## src/rtl/reward_v2_pkg.sv

```systemverilog
// Shared types and constants for the reward_v2 packet-composition stage.
// Latency: n/a (package only).
// Backpressure: n/a (package only).
package reward_v2_pkg;

  localparam int WORD_WIDTH = 16;

  localparam logic [WORD_WIDTH-1:0] BROADCAST_ID = 16'hFFFF;
  localparam logic [WORD_WIDTH-1:0] NO_HOP       = 16'hFFFF;

  typedef enum logic [2:0] {
    PKT_HB      = 3'b000,
    PKT_CHE     = 3'b001,
    PKT_INV     = 3'b010,
    PKT_MR      = 3'b011,
    PKT_DATA    = 3'b100,
    PKT_INVALID = 3'b111
  } pktType_t;

  typedef enum logic [2:0] {
    ST_IDLE,
    ST_BUILD,
    ST_SCAN,
    ST_READY,
    ST_SEND
  } state_t;

  // Received packet fields captured on en.
  typedef struct packed {
    logic [2:0]            pktType;
    logic [WORD_WIDTH-1:0] sourceID;
    logic [WORD_WIDTH-1:0] sourceHops;
    logic [WORD_WIDTH-1:0] qValue;
    logic [WORD_WIDTH-1:0] energyLeft;
    logic [WORD_WIDTH-1:0] hopsFromCH;
    logic [WORD_WIDTH-1:0] chosenCH;
    logic                  iAmDest;
  } rxPkt_t;

endpackage

```

## src/rtl/reward_v2_nbr_scan.sv

```systemverilog
// Walks the neighbor table one entry per cycle looking for the next-hop ID.
// Latency: one entry compared per cycle while scanEn is high; hit/last are combinational.
// Backpressure: none; the index parks at 0 whenever scanEn is low.
// Ports: clk, nrst (sync, active-high), scanEn, target, neighborCount, mNodeID -> index, hit, last.
module reward_v2_nbr_scan
  import reward_v2_pkg::*;
(
  input  logic                  clk,
  input  logic                  nrst,
  input  logic                  scanEn,
  input  logic [WORD_WIDTH-1:0] target,
  input  logic [4:0]            neighborCount,
  input  logic [WORD_WIDTH-1:0] mNodeID,
  output logic [5:0]            index,
  output logic                  hit,
  output logic                  last
);

  assign hit  = (mNodeID == target);
  // Only meaningful with neighborCount > 0; the top never scans an empty table.
  assign last = (index == ({1'b0, neighborCount} - 6'd1));

  always_ff @(posedge clk) begin
    if (nrst) begin
      index <= '0;
    end else if (!scanEn || hit || last) begin
      index <= '0;
    end else begin
      index <= index + 6'd1;
    end
  end

endmodule

```

## src/rtl/reward_v2.sv

```systemverilog
// Builds the outgoing packet (HB/INV ripple, MR, DATA forward) and holds it until okToSend.
// Latency: en -> BUILD next cycle; okToSend in READY -> reward_done[0] on the next cycle.
// Backpressure: packet held in READY until okToSend; en/okToSend ignored in states that do not accept them.
// Ports: node info (my*, role, low_E, iHaveData), received f* fields, KCH/QTUFMB choices,
//        neighbor-table read (nTableIndex_reward -> mNode*), outgoing r* fields, tx_setting, reward_done.
module reward_v2
  import reward_v2_pkg::*;
(
  input  logic                  clk,
  input  logic                  nrst,
  input  logic                  en,
  input  logic [WORD_WIDTH-1:0] myEnergy,
  input  logic [WORD_WIDTH-1:0] myNodeID,
  input  logic [WORD_WIDTH-1:0] hopsFromSink,
  input  logic [WORD_WIDTH-1:0] myQValue,
  input  logic [WORD_WIDTH-1:0] timeslot,
  input  logic                  role,
  input  logic                  low_E,
  input  logic                  iHaveData,
  input  logic                  okToSend,
  input  logic                  iAmDestination,
  input  logic [2:0]            fPacketType,
  input  logic [WORD_WIDTH-1:0] fSourceID,
  input  logic [WORD_WIDTH-1:0] fSourceHops,
  input  logic [WORD_WIDTH-1:0] fQValue,
  input  logic [WORD_WIDTH-1:0] fEnergyLeft,
  input  logic [WORD_WIDTH-1:0] fHopsFromCH,
  input  logic [WORD_WIDTH-1:0] fChosenCH,
  input  logic [WORD_WIDTH-1:0] chosenCH,
  input  logic [WORD_WIDTH-1:0] hopsFromCH,
  input  logic [WORD_WIDTH-1:0] chosenHop,
  input  logic [4:0]            neighborCount,
  input  logic [WORD_WIDTH-1:0] mNodeID,
  input  logic [WORD_WIDTH-1:0] mNodeHops,
  input  logic [WORD_WIDTH-1:0] mNodeQValue,
  input  logic [WORD_WIDTH-1:0] mNodeEnergy,
  input  logic [WORD_WIDTH-1:0] mNodeCHHops,
  output logic [WORD_WIDTH-1:0] rSourceID,
  output logic [WORD_WIDTH-1:0] rEnergyLeft,
  output logic [WORD_WIDTH-1:0] rQValue,
  output logic [WORD_WIDTH-1:0] rSourceHops,
  output logic [WORD_WIDTH-1:0] rDestinationID,
  output logic [WORD_WIDTH-1:0] rChosenCH,
  output logic [WORD_WIDTH-1:0] rHopsFromCH,
  output logic [2:0]            rPacketType,
  output logic [5:0]            rTimeslot,
  output logic [5:0]            nTableIndex_reward,
  output logic                  tx_setting,
  output logic [15:0]           reward_done
);

  state_t   state;
  rxPkt_t   rxLat;
  logic     selfReq;     // current build was self-initiated by a send opportunity
  pktType_t selfType;
  logic     mrSent;
  logic     doneReg;

  pktType_t buildType;
  logic     buildDrop;
  logic     scanHit;
  logic     scanLast;

  // Fields carried through the stage but not used when composing the reply.
  logic unusedBits;
  assign unusedBits = ^{rxLat.sourceHops, rxLat.qValue, rxLat.energyLeft, rxLat.hopsFromCH,
                        rxLat.chosenCH, mNodeHops, mNodeQValue, mNodeEnergy, timeslot[15:6]};

  assign reward_done = {15'd0, doneReg};

  // Decide what BUILD produces, or whether the received packet is dropped.
  always_comb begin
    buildType = PKT_INVALID;
    buildDrop = 1'b1;
    if (selfReq) begin
      buildType = selfType;
      buildDrop = 1'b0;
    end else begin
      case (rxLat.pktType)
        PKT_HB: begin
          buildType = PKT_HB;
          buildDrop = low_E;
        end
        PKT_INV: begin
          buildType = PKT_INV;
          buildDrop = low_E;
        end
        PKT_DATA: begin
          buildType = PKT_DATA;
          buildDrop = !rxLat.iAmDest;
        end
        default: ;
      endcase
    end
  end

  reward_v2_nbr_scan uScan (
    .clk           (clk),
    .nrst          (nrst),
    .scanEn        (state == ST_SCAN),
    .target        (rDestinationID),
    .neighborCount (neighborCount),
    .mNodeID       (mNodeID),
    .index         (nTableIndex_reward),
    .hit           (scanHit),
    .last          (scanLast)
  );

  always_ff @(posedge clk) begin
    if (nrst) begin
      state          <= ST_IDLE;
      rxLat          <= '0;
      selfReq        <= 1'b0;
      selfType       <= PKT_HB;
      mrSent         <= 1'b0;
      doneReg        <= 1'b0;
      rSourceID      <= '0;
      rEnergyLeft    <= '0;
      rQValue        <= '0;
      rSourceHops    <= '0;
      rDestinationID <= BROADCAST_ID;
      rChosenCH      <= '0;
      rHopsFromCH    <= '0;
      rPacketType    <= PKT_INVALID;
      rTimeslot      <= '0;
      tx_setting     <= 1'b0;
    end else begin
      case (state)
        ST_IDLE: begin
          doneReg <= 1'b0;
          if (en) begin
            rxLat   <= '{fPacketType, fSourceID, fSourceHops, fQValue, fEnergyLeft,
                         fHopsFromCH, fChosenCH, iAmDestination};
            selfReq <= 1'b0;
            state   <= ST_BUILD;
          end else if (okToSend) begin
            if (iHaveData && (chosenHop != NO_HOP)) begin
              selfReq  <= 1'b1;
              selfType <= PKT_DATA;
              state    <= ST_BUILD;
            end else if (!role && (chosenCH != '0) && !mrSent) begin
              selfReq  <= 1'b1;
              selfType <= PKT_MR;
              state    <= ST_BUILD;
            end
          end
        end

        ST_BUILD: begin
          if (!selfReq && (rxLat.pktType == PKT_INV)) mrSent <= 1'b0;
          if (buildDrop) begin
            // Nothing to transmit: report completion straight away.
            state   <= ST_SEND;
            doneReg <= 1'b1;
          end else begin
            rSourceID   <= myNodeID;
            rEnergyLeft <= myEnergy;
            rQValue     <= myQValue;
            rSourceHops <= hopsFromSink;
            rPacketType <= buildType;
            state       <= ST_READY;
            case (buildType)
              PKT_HB: begin
                rDestinationID <= BROADCAST_ID;
                tx_setting     <= 1'b0;
              end
              PKT_INV: begin
                rChosenCH      <= rxLat.sourceID;
                rHopsFromCH    <= hopsFromCH;
                rDestinationID <= BROADCAST_ID;
                tx_setting     <= 1'b0;
              end
              PKT_MR: begin
                rDestinationID <= chosenCH;
                rChosenCH      <= chosenCH;
                rHopsFromCH    <= hopsFromCH;
                rTimeslot      <= timeslot[5:0];
                tx_setting     <= 1'b1;
                mrSent         <= 1'b1;
              end
              PKT_DATA: begin
                rDestinationID <= chosenHop;
                tx_setting     <= 1'b1;
                if (neighborCount == 5'd0) rHopsFromCH <= NO_HOP;
                else                       state       <= ST_SCAN;
              end
              default: ;
            endcase
          end
        end

        ST_SCAN: begin
          if (scanHit) begin
            rHopsFromCH <= mNodeCHHops;
            state       <= ST_READY;
          end else if (scanLast) begin
            rHopsFromCH <= NO_HOP;
            state       <= ST_READY;
          end
        end

        ST_READY: begin
          if (okToSend) begin
            state   <= ST_SEND;
            doneReg <= 1'b1;
          end
        end

        ST_SEND: begin
          doneReg <= 1'b0;
          state   <= ST_IDLE;
        end

        default: begin
          doneReg <= 1'b0;
          state   <= ST_IDLE;
        end
      endcase
    end
  end

endmodule

```

## config.mk

```make
export PLATFORM = ihp-sg13g2
export DESIGN_NAME = reward_v2
export DESIGN_NICKNAME = d
export VERILOG_FILES = /design/src/rtl/reward_v2_pkg.sv /design/src/rtl/reward_v2_nbr_scan.sv /design/src/rtl/reward_v2.sv
export SDC_FILE = /design/constraint.sdc
export NUM_CORES = 1
export LEC_CHECK = 0
export BUFFER_PORTS_ARGS = -buffer_cell sg13g2_buf_2
export CAP_MARGIN = 20
export CORE_ASPECT_RATIO = 2
export CORE_MARGIN = 20
export CORE_UTILIZATION = 48
export CTS_BUF_LIST = sg13g2_buf_8
export DETAILED_ROUTE_END_ITERATION = 8
export GPL_TIMING_DRIVEN = 0
export PLACE_DENSITY_LB_ADDON = 0.3
export SLEW_MARGIN = 0
export SYNTH_ARGS = -nofsm -noshare
export SYNTH_HDL_FRONTEND = slang
export SYNTH_HIERARCHICAL = 1
export SYNTH_SLANG_ARGS = --single-unit
```

## constraint.sdc

```tcl
create_clock -name clk -period 2.42 [get_ports clk]
set_input_delay 0.484 -clock clk [delete_from_list [all_inputs] [get_ports clk]]
set_output_delay 0.484 -clock clk [all_outputs]
set_load 0.005 [all_outputs]
```

==> impl_results.md, run 1 <==
- Status: finished, violations left
- Failing checks: fanout limit
- Starting density of the core: 49.4%
- RR Startpoint: uScan/index[2]$_SDFF_PP0_
- First-pass GRT wire length: 57600 microns
- Worst Hold Class: flop to flop
- Layout area overhead: 38.8%
- Overall power consumption: 8280 uW
- Critical path peak fanout: 8
- PortBufs: 310
- Max_cap viols: 0
- Mapped Area: 0.0144 sq mm
- Arrival time of the worst setup path: 2.27 ns
- Top Ports: 464
- Final Hold Viols: 0
- Req. time, crit path: 2.60 ns
- R2R setup slack: 0.35 ns
- Die area: 0.0462 sq mm
- DRT iter0 DRCs: 543
- Startpoint Class: primary input
- Slew headroom: 86.3%
- CTS tree: built
- RSZ-0062 raised after global routing: no
- Critical Path Sink Type: flop
- Worst-skew pair later-pin latency: 0.30 ns
- Final setup violation count: 0
- HPWL Detailed: 32600 microns
- Routed vias: 7656
- Post-cts resize count: 0
- TritonRoute pass-1 iters: 5
- Initial antenna violation count: 0
- Register area share after synthesis: 53.2%
- Max-fanout violation count: 1
- Crit Path Class: primary input to flop
- Pwr dens: 416 mW/mm^2
- Vias in the first global route: 7858
- Yosys warnings: 4
- Num CTS Buffers: 49
- GRT Total Usage: 11.3%
- Worst Tran Pin Value: 0.344 ns
- Leading cell types in the layout, fill and taps excluded: buf_2 (325), nand2_1 (190), dfrbpq_1 (156), tiehi (156), buf_1 (107)
- Routed WL: 39200 microns
- Total negative setup slack: 0 ns
- Synth Area per Inst: 16.6 sq um
- Most common cell after layout, fill and taps aside: buf_2
- Core footprint: 0.0290 sq mm
- Post-DRT Antenna Nets: 0
- CTS clk-pin slew, worst paths: 0.03 ns
- Worst Reg-to-Reg Cells: 12
- Fmax: 480 MHz
- Fin crit period: 2.08 ns
- Hold_sp: rQValue[3]$_SDFFE_PP0P_
- Clock skew: 0.00829 ns
- Reg2reg end: rHopsFromCH[11]$_SDFFE_PP0P_
- Routability Congestion: 0.596
- Layout Nets: 1761
- Setup bufs post-CTS: 0
- Die width: 162 microns
- Routed wl Metal4: 1410 microns
- Final Slew Violations: 0
- Leak pwr: 0.679 uW
- Share of cells above drive strength 1: 27.2%
- Yosys reg bits: 156
- GRT overflow: 0
- DRC errors left: 0
- Antenna diodes: 0
- Largest net degree at the start of global routing: 17
- Clock buffer depth: 3
- Metal2 WL: 20200 microns
- Worst setup path start: neighborCount[0]
- Max VDD drop: 10.7 mV
- Final Cycle Share: 86.1%
- Netlist cell types: 36
- Fill count: 1486
- Die Ht: 285 microns
- Tapcells: 0
- H-tree levels: 5
- FP Rows: 63
- Clock Sink Count: 156
- Via density: 5.31
- Clock root cell: buf_8
- Main synth FF type: dfrbpq_1
- Wire length per cell: 27.1 microns
- CTS Hold Buffers Added: 0
- CP endpoint: rHopsFromCH[11]$_SDFFE_PP0P_
- Total length of routed Metal3 wires: 17500 microns
- Cells after Synth: 863
[worst max-delay path, cell delays in order]
cell and delay, ns:
buf_2 0.08, nor3_2 0.12, xnor2_1 0.11, nor4_2 0.29, and2_1 0.16, nor3_1 0.04, a21oi_1 0.07, nor3_1 0.09
a221oi_1 0.13, buf_4 0.18, buf_16 0.09, buf_1 0.21, mux2_1 0.21
[power breakdown]
group	switching (uW)	total, uW	internal [uW]
registers	127	4120	3990
clock network	798	2280	1480
logic	1030	1880	845
total	1960	8280	6330
[cell type report]
| type | instances | area (sq um) | share of cell area [%] |
|---|---|---|---|
| timing repair buffer | 359 | 3170 | 15.9 |
| tie | 171 | 1240 | 6.23 |
| sequential | 156 | 7640 | 38.4 |
| buffer | 80 | 689 | 3.46 |
| clock buffer | 49 | 1160 | 5.80 |
| multi-input combinational | 591 | 5820 | 29.2 |
| inverter | 33 | 181 | 0.911 |
| clock inverter | 4 | 21.8 | 0.109 |
[synth_stat cells, types with 15 or more instances]
library cell	instances	share of area, %
a21oi_1	97	6.1
a22oi_1	37	2.8
and2_1	21	1.3
buf_1	58	2.9
buf_2	15	0.95
dfrbpq_1	156	53
inv_1	32	1.2
mux2_1	49	6.2
nand2_1	190	9.6
nor2_1	26	1.3
nor2b_1	24	1.5
nor3_1	37	2.3
o21ai_1	17	1.1
xnor2_1	21	2.1
[worst min-delay path by stage]
| stage | endpoint | slack, ns | cells after the start |
|---|---|---|---|
| 2_1_floorplan | rxLat[81]$_SDFFE_PP0P_ | 0.28 | 2 |
| 3_3_place_gp | rSourceID[3]$_SDFFE_PP0P_ | 0.28 | 2 |
| 3_5_place_dp | rSourceID[5]$_SDFFE_PP0P_ | 0.29 | 2 |
| 4_1_cts | rSourceID[5]$_SDFFE_PP0P_ | 0.30 | 2 |
| 5_1_grt | rQValue[6]$_SDFFE_PP0P_ | 0.31 | 2 |
| 6_report | rQValue[3]$_SDFFE_PP0P_ | 0.29 | 2 |
[layer usage]
layer,global-route usage [%],part of all wire (%)
Metal2,28.7,52
Metal3,17.6,45
Metal4,0.167,3.6
Metal5,0,0
[per-stage QoR]
| stage | util, % | cells | area, sq um | hold WS [ns] | setup WS [ns] |
|---|---|---|---|---|---|
| 2_1_floorplan | - | 1031 | 15600 | 0.278 | 0.592 |
| 3_3_place_gp | 63.3 | 1341 | 18400 | 0.285 | 0.269 |
| 3_5_place_dp | 64.6 | 1390 | 18700 | 0.289 | 0.0121 |
| 4_1_cts | 68.6 | 1443 | 19900 | 0.297 | 0.337 |
| 5_1_grt | 68.6 | 1443 | 19900 | 0.313 | 0.180 |
| 6_report | 68.6 | 1443 | 19900 | 0.294 | 0.336 |
[sequential cells by signal, summed over array words and instances (netlist names)]
name and cells:
doneReg 1, rEnergyLeft 16, rTimeslot 6, mrSent 1
rxLat 20, rHopsFromCH 16, rPacketType 3, tx_setting 1
rDestinationID 16, rSourceHops 16, rChosenCH 16, selfType 2
selfReq 1, state 3, rSourceID 16, rQValue 16
uScan/index 6
[cells by family (layout without fill, tap and decap cells)]
kind of cell    Yosys count  in the layout  synth area share, %
flops                   156            156                 53.2
compound gates          167            167                 11.6
simple gates            351            351                 20.3
other cells               3            171                0.152
mux                      49             49                 6.19
xor+xnor                 24             24                 2.43
buf+inv                 113            525                 6.07
Power figures use the tool's default switching activity.
==> inputs of run 2 (changes only) <==
Settings changed: SYNTH_HIERARCHICAL 1 to not set.
==> impl_results.md, run 2 <==
- Wire length per cell: 26.9 microns (-0.84%)
- Final Hold Viols: 0 (unchanged)
- Top cells by area, synth: dfrbpq_1 (53%), nand2_1 (9.8%), a21oi_1 (6.0%)
- Netlist cell types: 37 (+2.8%)
- Top Ports: 464 (unchanged)
- GRT Total Usage: 11.3% (-0.043 points)
- Placed Area: 0.0188 sq mm (+0.29%)
- Slew headroom: 86.9% (+0.59 points)
- Clock buffer depth: 3 (unchanged)
- DRT iter0 DRCs: 417 (-23%)
- Layout Nets: 1771 (+0.57%)
- CTS clk-pin slew, worst paths: 0.02 ns (about the same)
- Clock skew: 0.00715 ns (-0.00114 ns)
- Die Ht: 285 microns (+0.15%)
- Sequential power share: 53.5% (+3.7 points)
- Vias in the first global route: 7802 (-0.71%)
- CTS Hold Buffers Added: 0 (unchanged)
- Total internal power: 5710 uW (-9.6%)
- Die area: 0.0463 sq mm (+0.28%)
- Register area share after synthesis: 53.1% (-0.19 points)
- Post-synthesis compound-gate area fraction: 12.2% (+0.56 points)
- Worst Tran Pin Value: 0.330 ns (-0.0147 ns)
- Clock network power share: 31.9% (+4.3 points)
- Synth top area share: 53.1% (-0.19 points)
- Cells after Synth: 872 (+1.0%)
- Pwr dens: 361 mW/mm^2 (-13%)
- Yosys reg bits: 156 (unchanged)
- Core footprint: 0.0295 sq mm (+1.6%)
- Crit Path Class: flop to flop
- Clock Sink Count: 156 (unchanged)
- Critical Path Sink Type: flop
- Post-DRT Antenna Nets: 0 (unchanged)
- Switching share of total power: 20.6% (-3.0 points)
- Proportion of synthesized area in mux cells: 4.16% (-2.0 points)
- Share of synthesized cell area in and, or, nand and nor gates: 20.8% (+0.51 points)
- Switching power: 1490 uW (-24%)
- Top reg by flops: rxLat
- Final Cycle Share: 83.7% (-2.4 points)
- Critical path peak fanout: 8 (unchanged)
- Arrival time of the worst setup path: 2.19 ns (-0.08 ns)
- Yosys warnings: 1 (-3)
- Max VDD drop: 7.42 mV (-31%)
- Failing checks: fanout limit
- Routed vias: 7681 (+0.33%)
- Startpoint Class: flop
- Total negative setup slack: 0 ns (unchanged)
- Sequential Area: 0.00764 sq mm (unchanged)
- DRC errors left: 0 (unchanged)
- CTS tree: built
- Most common cell after layout, fill and taps aside: buf_2
- Leak pwr: 0.706 uW (+4.0%)
- Clock root cell: buf_8
- Routed WL: 39100 microns (-0.15%)
- Main synth FF type: dfrbpq_1
- Largest net degree at the start of global routing: 17 (unchanged)
- Setup bufs post-CTS: 0 (unchanged)
- Synth area leader: dfrbpq_1
- Fin crit period: 2.03 ns (-0.0582 ns)
- Largest family of logic cells by synthesized area: simple AND/OR/NAND/NOR gates
- Share of cells above drive strength 1: 27.7% (+0.57 points)
- Status: finished, violations left
- PortBufs: 309 (-0.32%)
- Via density: 5.29 (-0.36%)
- Final Slew Violations: 0 (unchanged)
- Synth Area per Inst: 16.5 sq um (-0.69%)
- Routability Congestion: 0.614 (+3.0%)
- Antenna diodes: 0 (unchanged)
- TritonRoute pass-1 iters: 5 (unchanged)
- Leading cell types in the layout, fill and taps excluded: buf_2 (323), nand2_1 (195), dfrbpq_1 (156), tiehi (156), buf_1 (102)
- Worst-skew pair later-pin latency: 0.30 ns (about the same)
- RSZ-0062 raised after global routing: no
- Max_cap viols: 0 (unchanged)
- Post-route design area: 0.0200 sq mm (+0.27%)
- GRT overflow: 0 (unchanged)
- Num CTS Buffers: 49 (unchanged)
- Final setup violation count: 0 (unchanged)
- Initial antenna violation count: 0 (unchanged)
- Req. time, crit path: 2.59 ns (about the same)
- Max FFs per register: 20 (unchanged)
- Fill count: 1525 (+2.6%)
- FP Rows: 64 (+1.6%)
- Area of the multi-input gates: 0.00571 sq mm (-1.8%)
- Die width: 162 microns (+0.13%)
- HPWL Detailed: 32800 microns (+0.36%)
- Fmax: 494 MHz (+2.9%)
- Tapcells: 0 (unchanged)
- Worst Hold Class: flop to flop
- Max-fanout violation count: 1 (unchanged)
- First-pass GRT wire length: 57300 microns (-0.60%)
- Post-cts resize count: 0 (unchanged)
- H-tree levels: 5 (unchanged)
- Comb pwr share: 14.6% (-8.1 points)
- Starting density of the core: 48.8% (-0.61 points)
- Mapped Area: 0.0144 sq mm (+0.34%)
- Count leader, synth: nand2_1
- Synth top cells by count: nand2_1 (195), dfrbpq_1 (156), a21oi_1 (96), nor2_1 (70), buf_1 (52)
- Post-synthesis xor/xnor area fraction: 2.52% (+0.092 points)
- Layout area overhead: 38.7% (about the same)
==> run 2: area by class of cell <==
class	count	share of cell area [%]
multi-input combinational	592	28.6
clock inverter	4	0.109
sequential	156	38.3
buffer	79	4.01
clock buffer	49	5.79
inverter	43	1.17
tie	171	6.21
timing repair buffer	359	15.9
==> run 2: final timing paths <==
| check | start | endpoint | slack, ns | cells past startpoint |
|---|---|---|---|---|
| max reg2reg | state[1]$_SDFFE_PP0P_ | rSourceHops[12]$_SDFFE_PP0P_ | 0.39 | 12 |
| max | state[1]$_SDFFE_PP0P_ | rSourceHops[12]$_SDFFE_PP0P_ | 0.39 | 12 |
| min reg2reg | rSourceHops[15]$_SDFFE_PP0P_ | rSourceHops[15]$_SDFFE_PP0P_ | 0.29 | 2 |
| min | rSourceHops[15]$_SDFFE_PP0P_ | rSourceHops[15]$_SDFFE_PP0P_ | 0.29 | 2 |
==> run 2: cells by family after synthesis <==
kind of cell           count (synthesis)
AND/OR/NAND/NOR                      367
AO/OA/AOI/OAI                        167
flip-flops                           156
buffers and inverters                122
multiplexers                          33
XOR/XNOR                              25
other                                  2
==> run 2: critical path, stage by stage, from the launching register on <==
cell      delay [ns]
dfrbpq_1        0.20
buf_16          0.09
buf_1           0.14
nor2b_2         0.10
nand2b_1        0.20
a21oi_2         0.12
buf_2           0.16
buf_4           0.13
buf_1           0.22
buf_4           0.18
buf_1           0.19
nand2_1         0.09
a21oi_1         0.08
==> run 2: power groups by stage <==
stage	registers (uW)	clock network, uW	logic [uW]
after detailed placement	3880	0	1050
after CTS	3850	2320	1050
final	3850	2300	1050
after global routing	3870	2440	1170
after floorplan	3860	0	572
after global placement	3870	0	975
==> run 2: per-stage QoR <==
stage | cells | hold WS (ns) | setup slack [ns] | total power (uW) | utilization, %
6_report | 1453 | 0.292 | 0.394 | 7200 | 67.7
5_1_grt | 1453 | 0.309 | 0.294 | 7470 | 67.7
4_1_cts | 1453 | 0.296 | 0.401 | 7220 | 67.7
3_5_place_dp | 1400 | 0.288 | 0.156 | 4930 | 63.7
3_3_place_gp | 1350 | 0.285 | 0.391 | 4850 | 62.5
2_1_floorplan | 1041 | 0.277 | 0.793 | 4430 | -
==> run 2: routing by layer <==
layer	global-route usage, %	up-vias	wire length, microns
Metal5	0	-	0
Metal4	0.0783	0	1360
Metal3	18.3	186	18300
Metal2	27.8	3464	19400
Metal1	-	4031	-
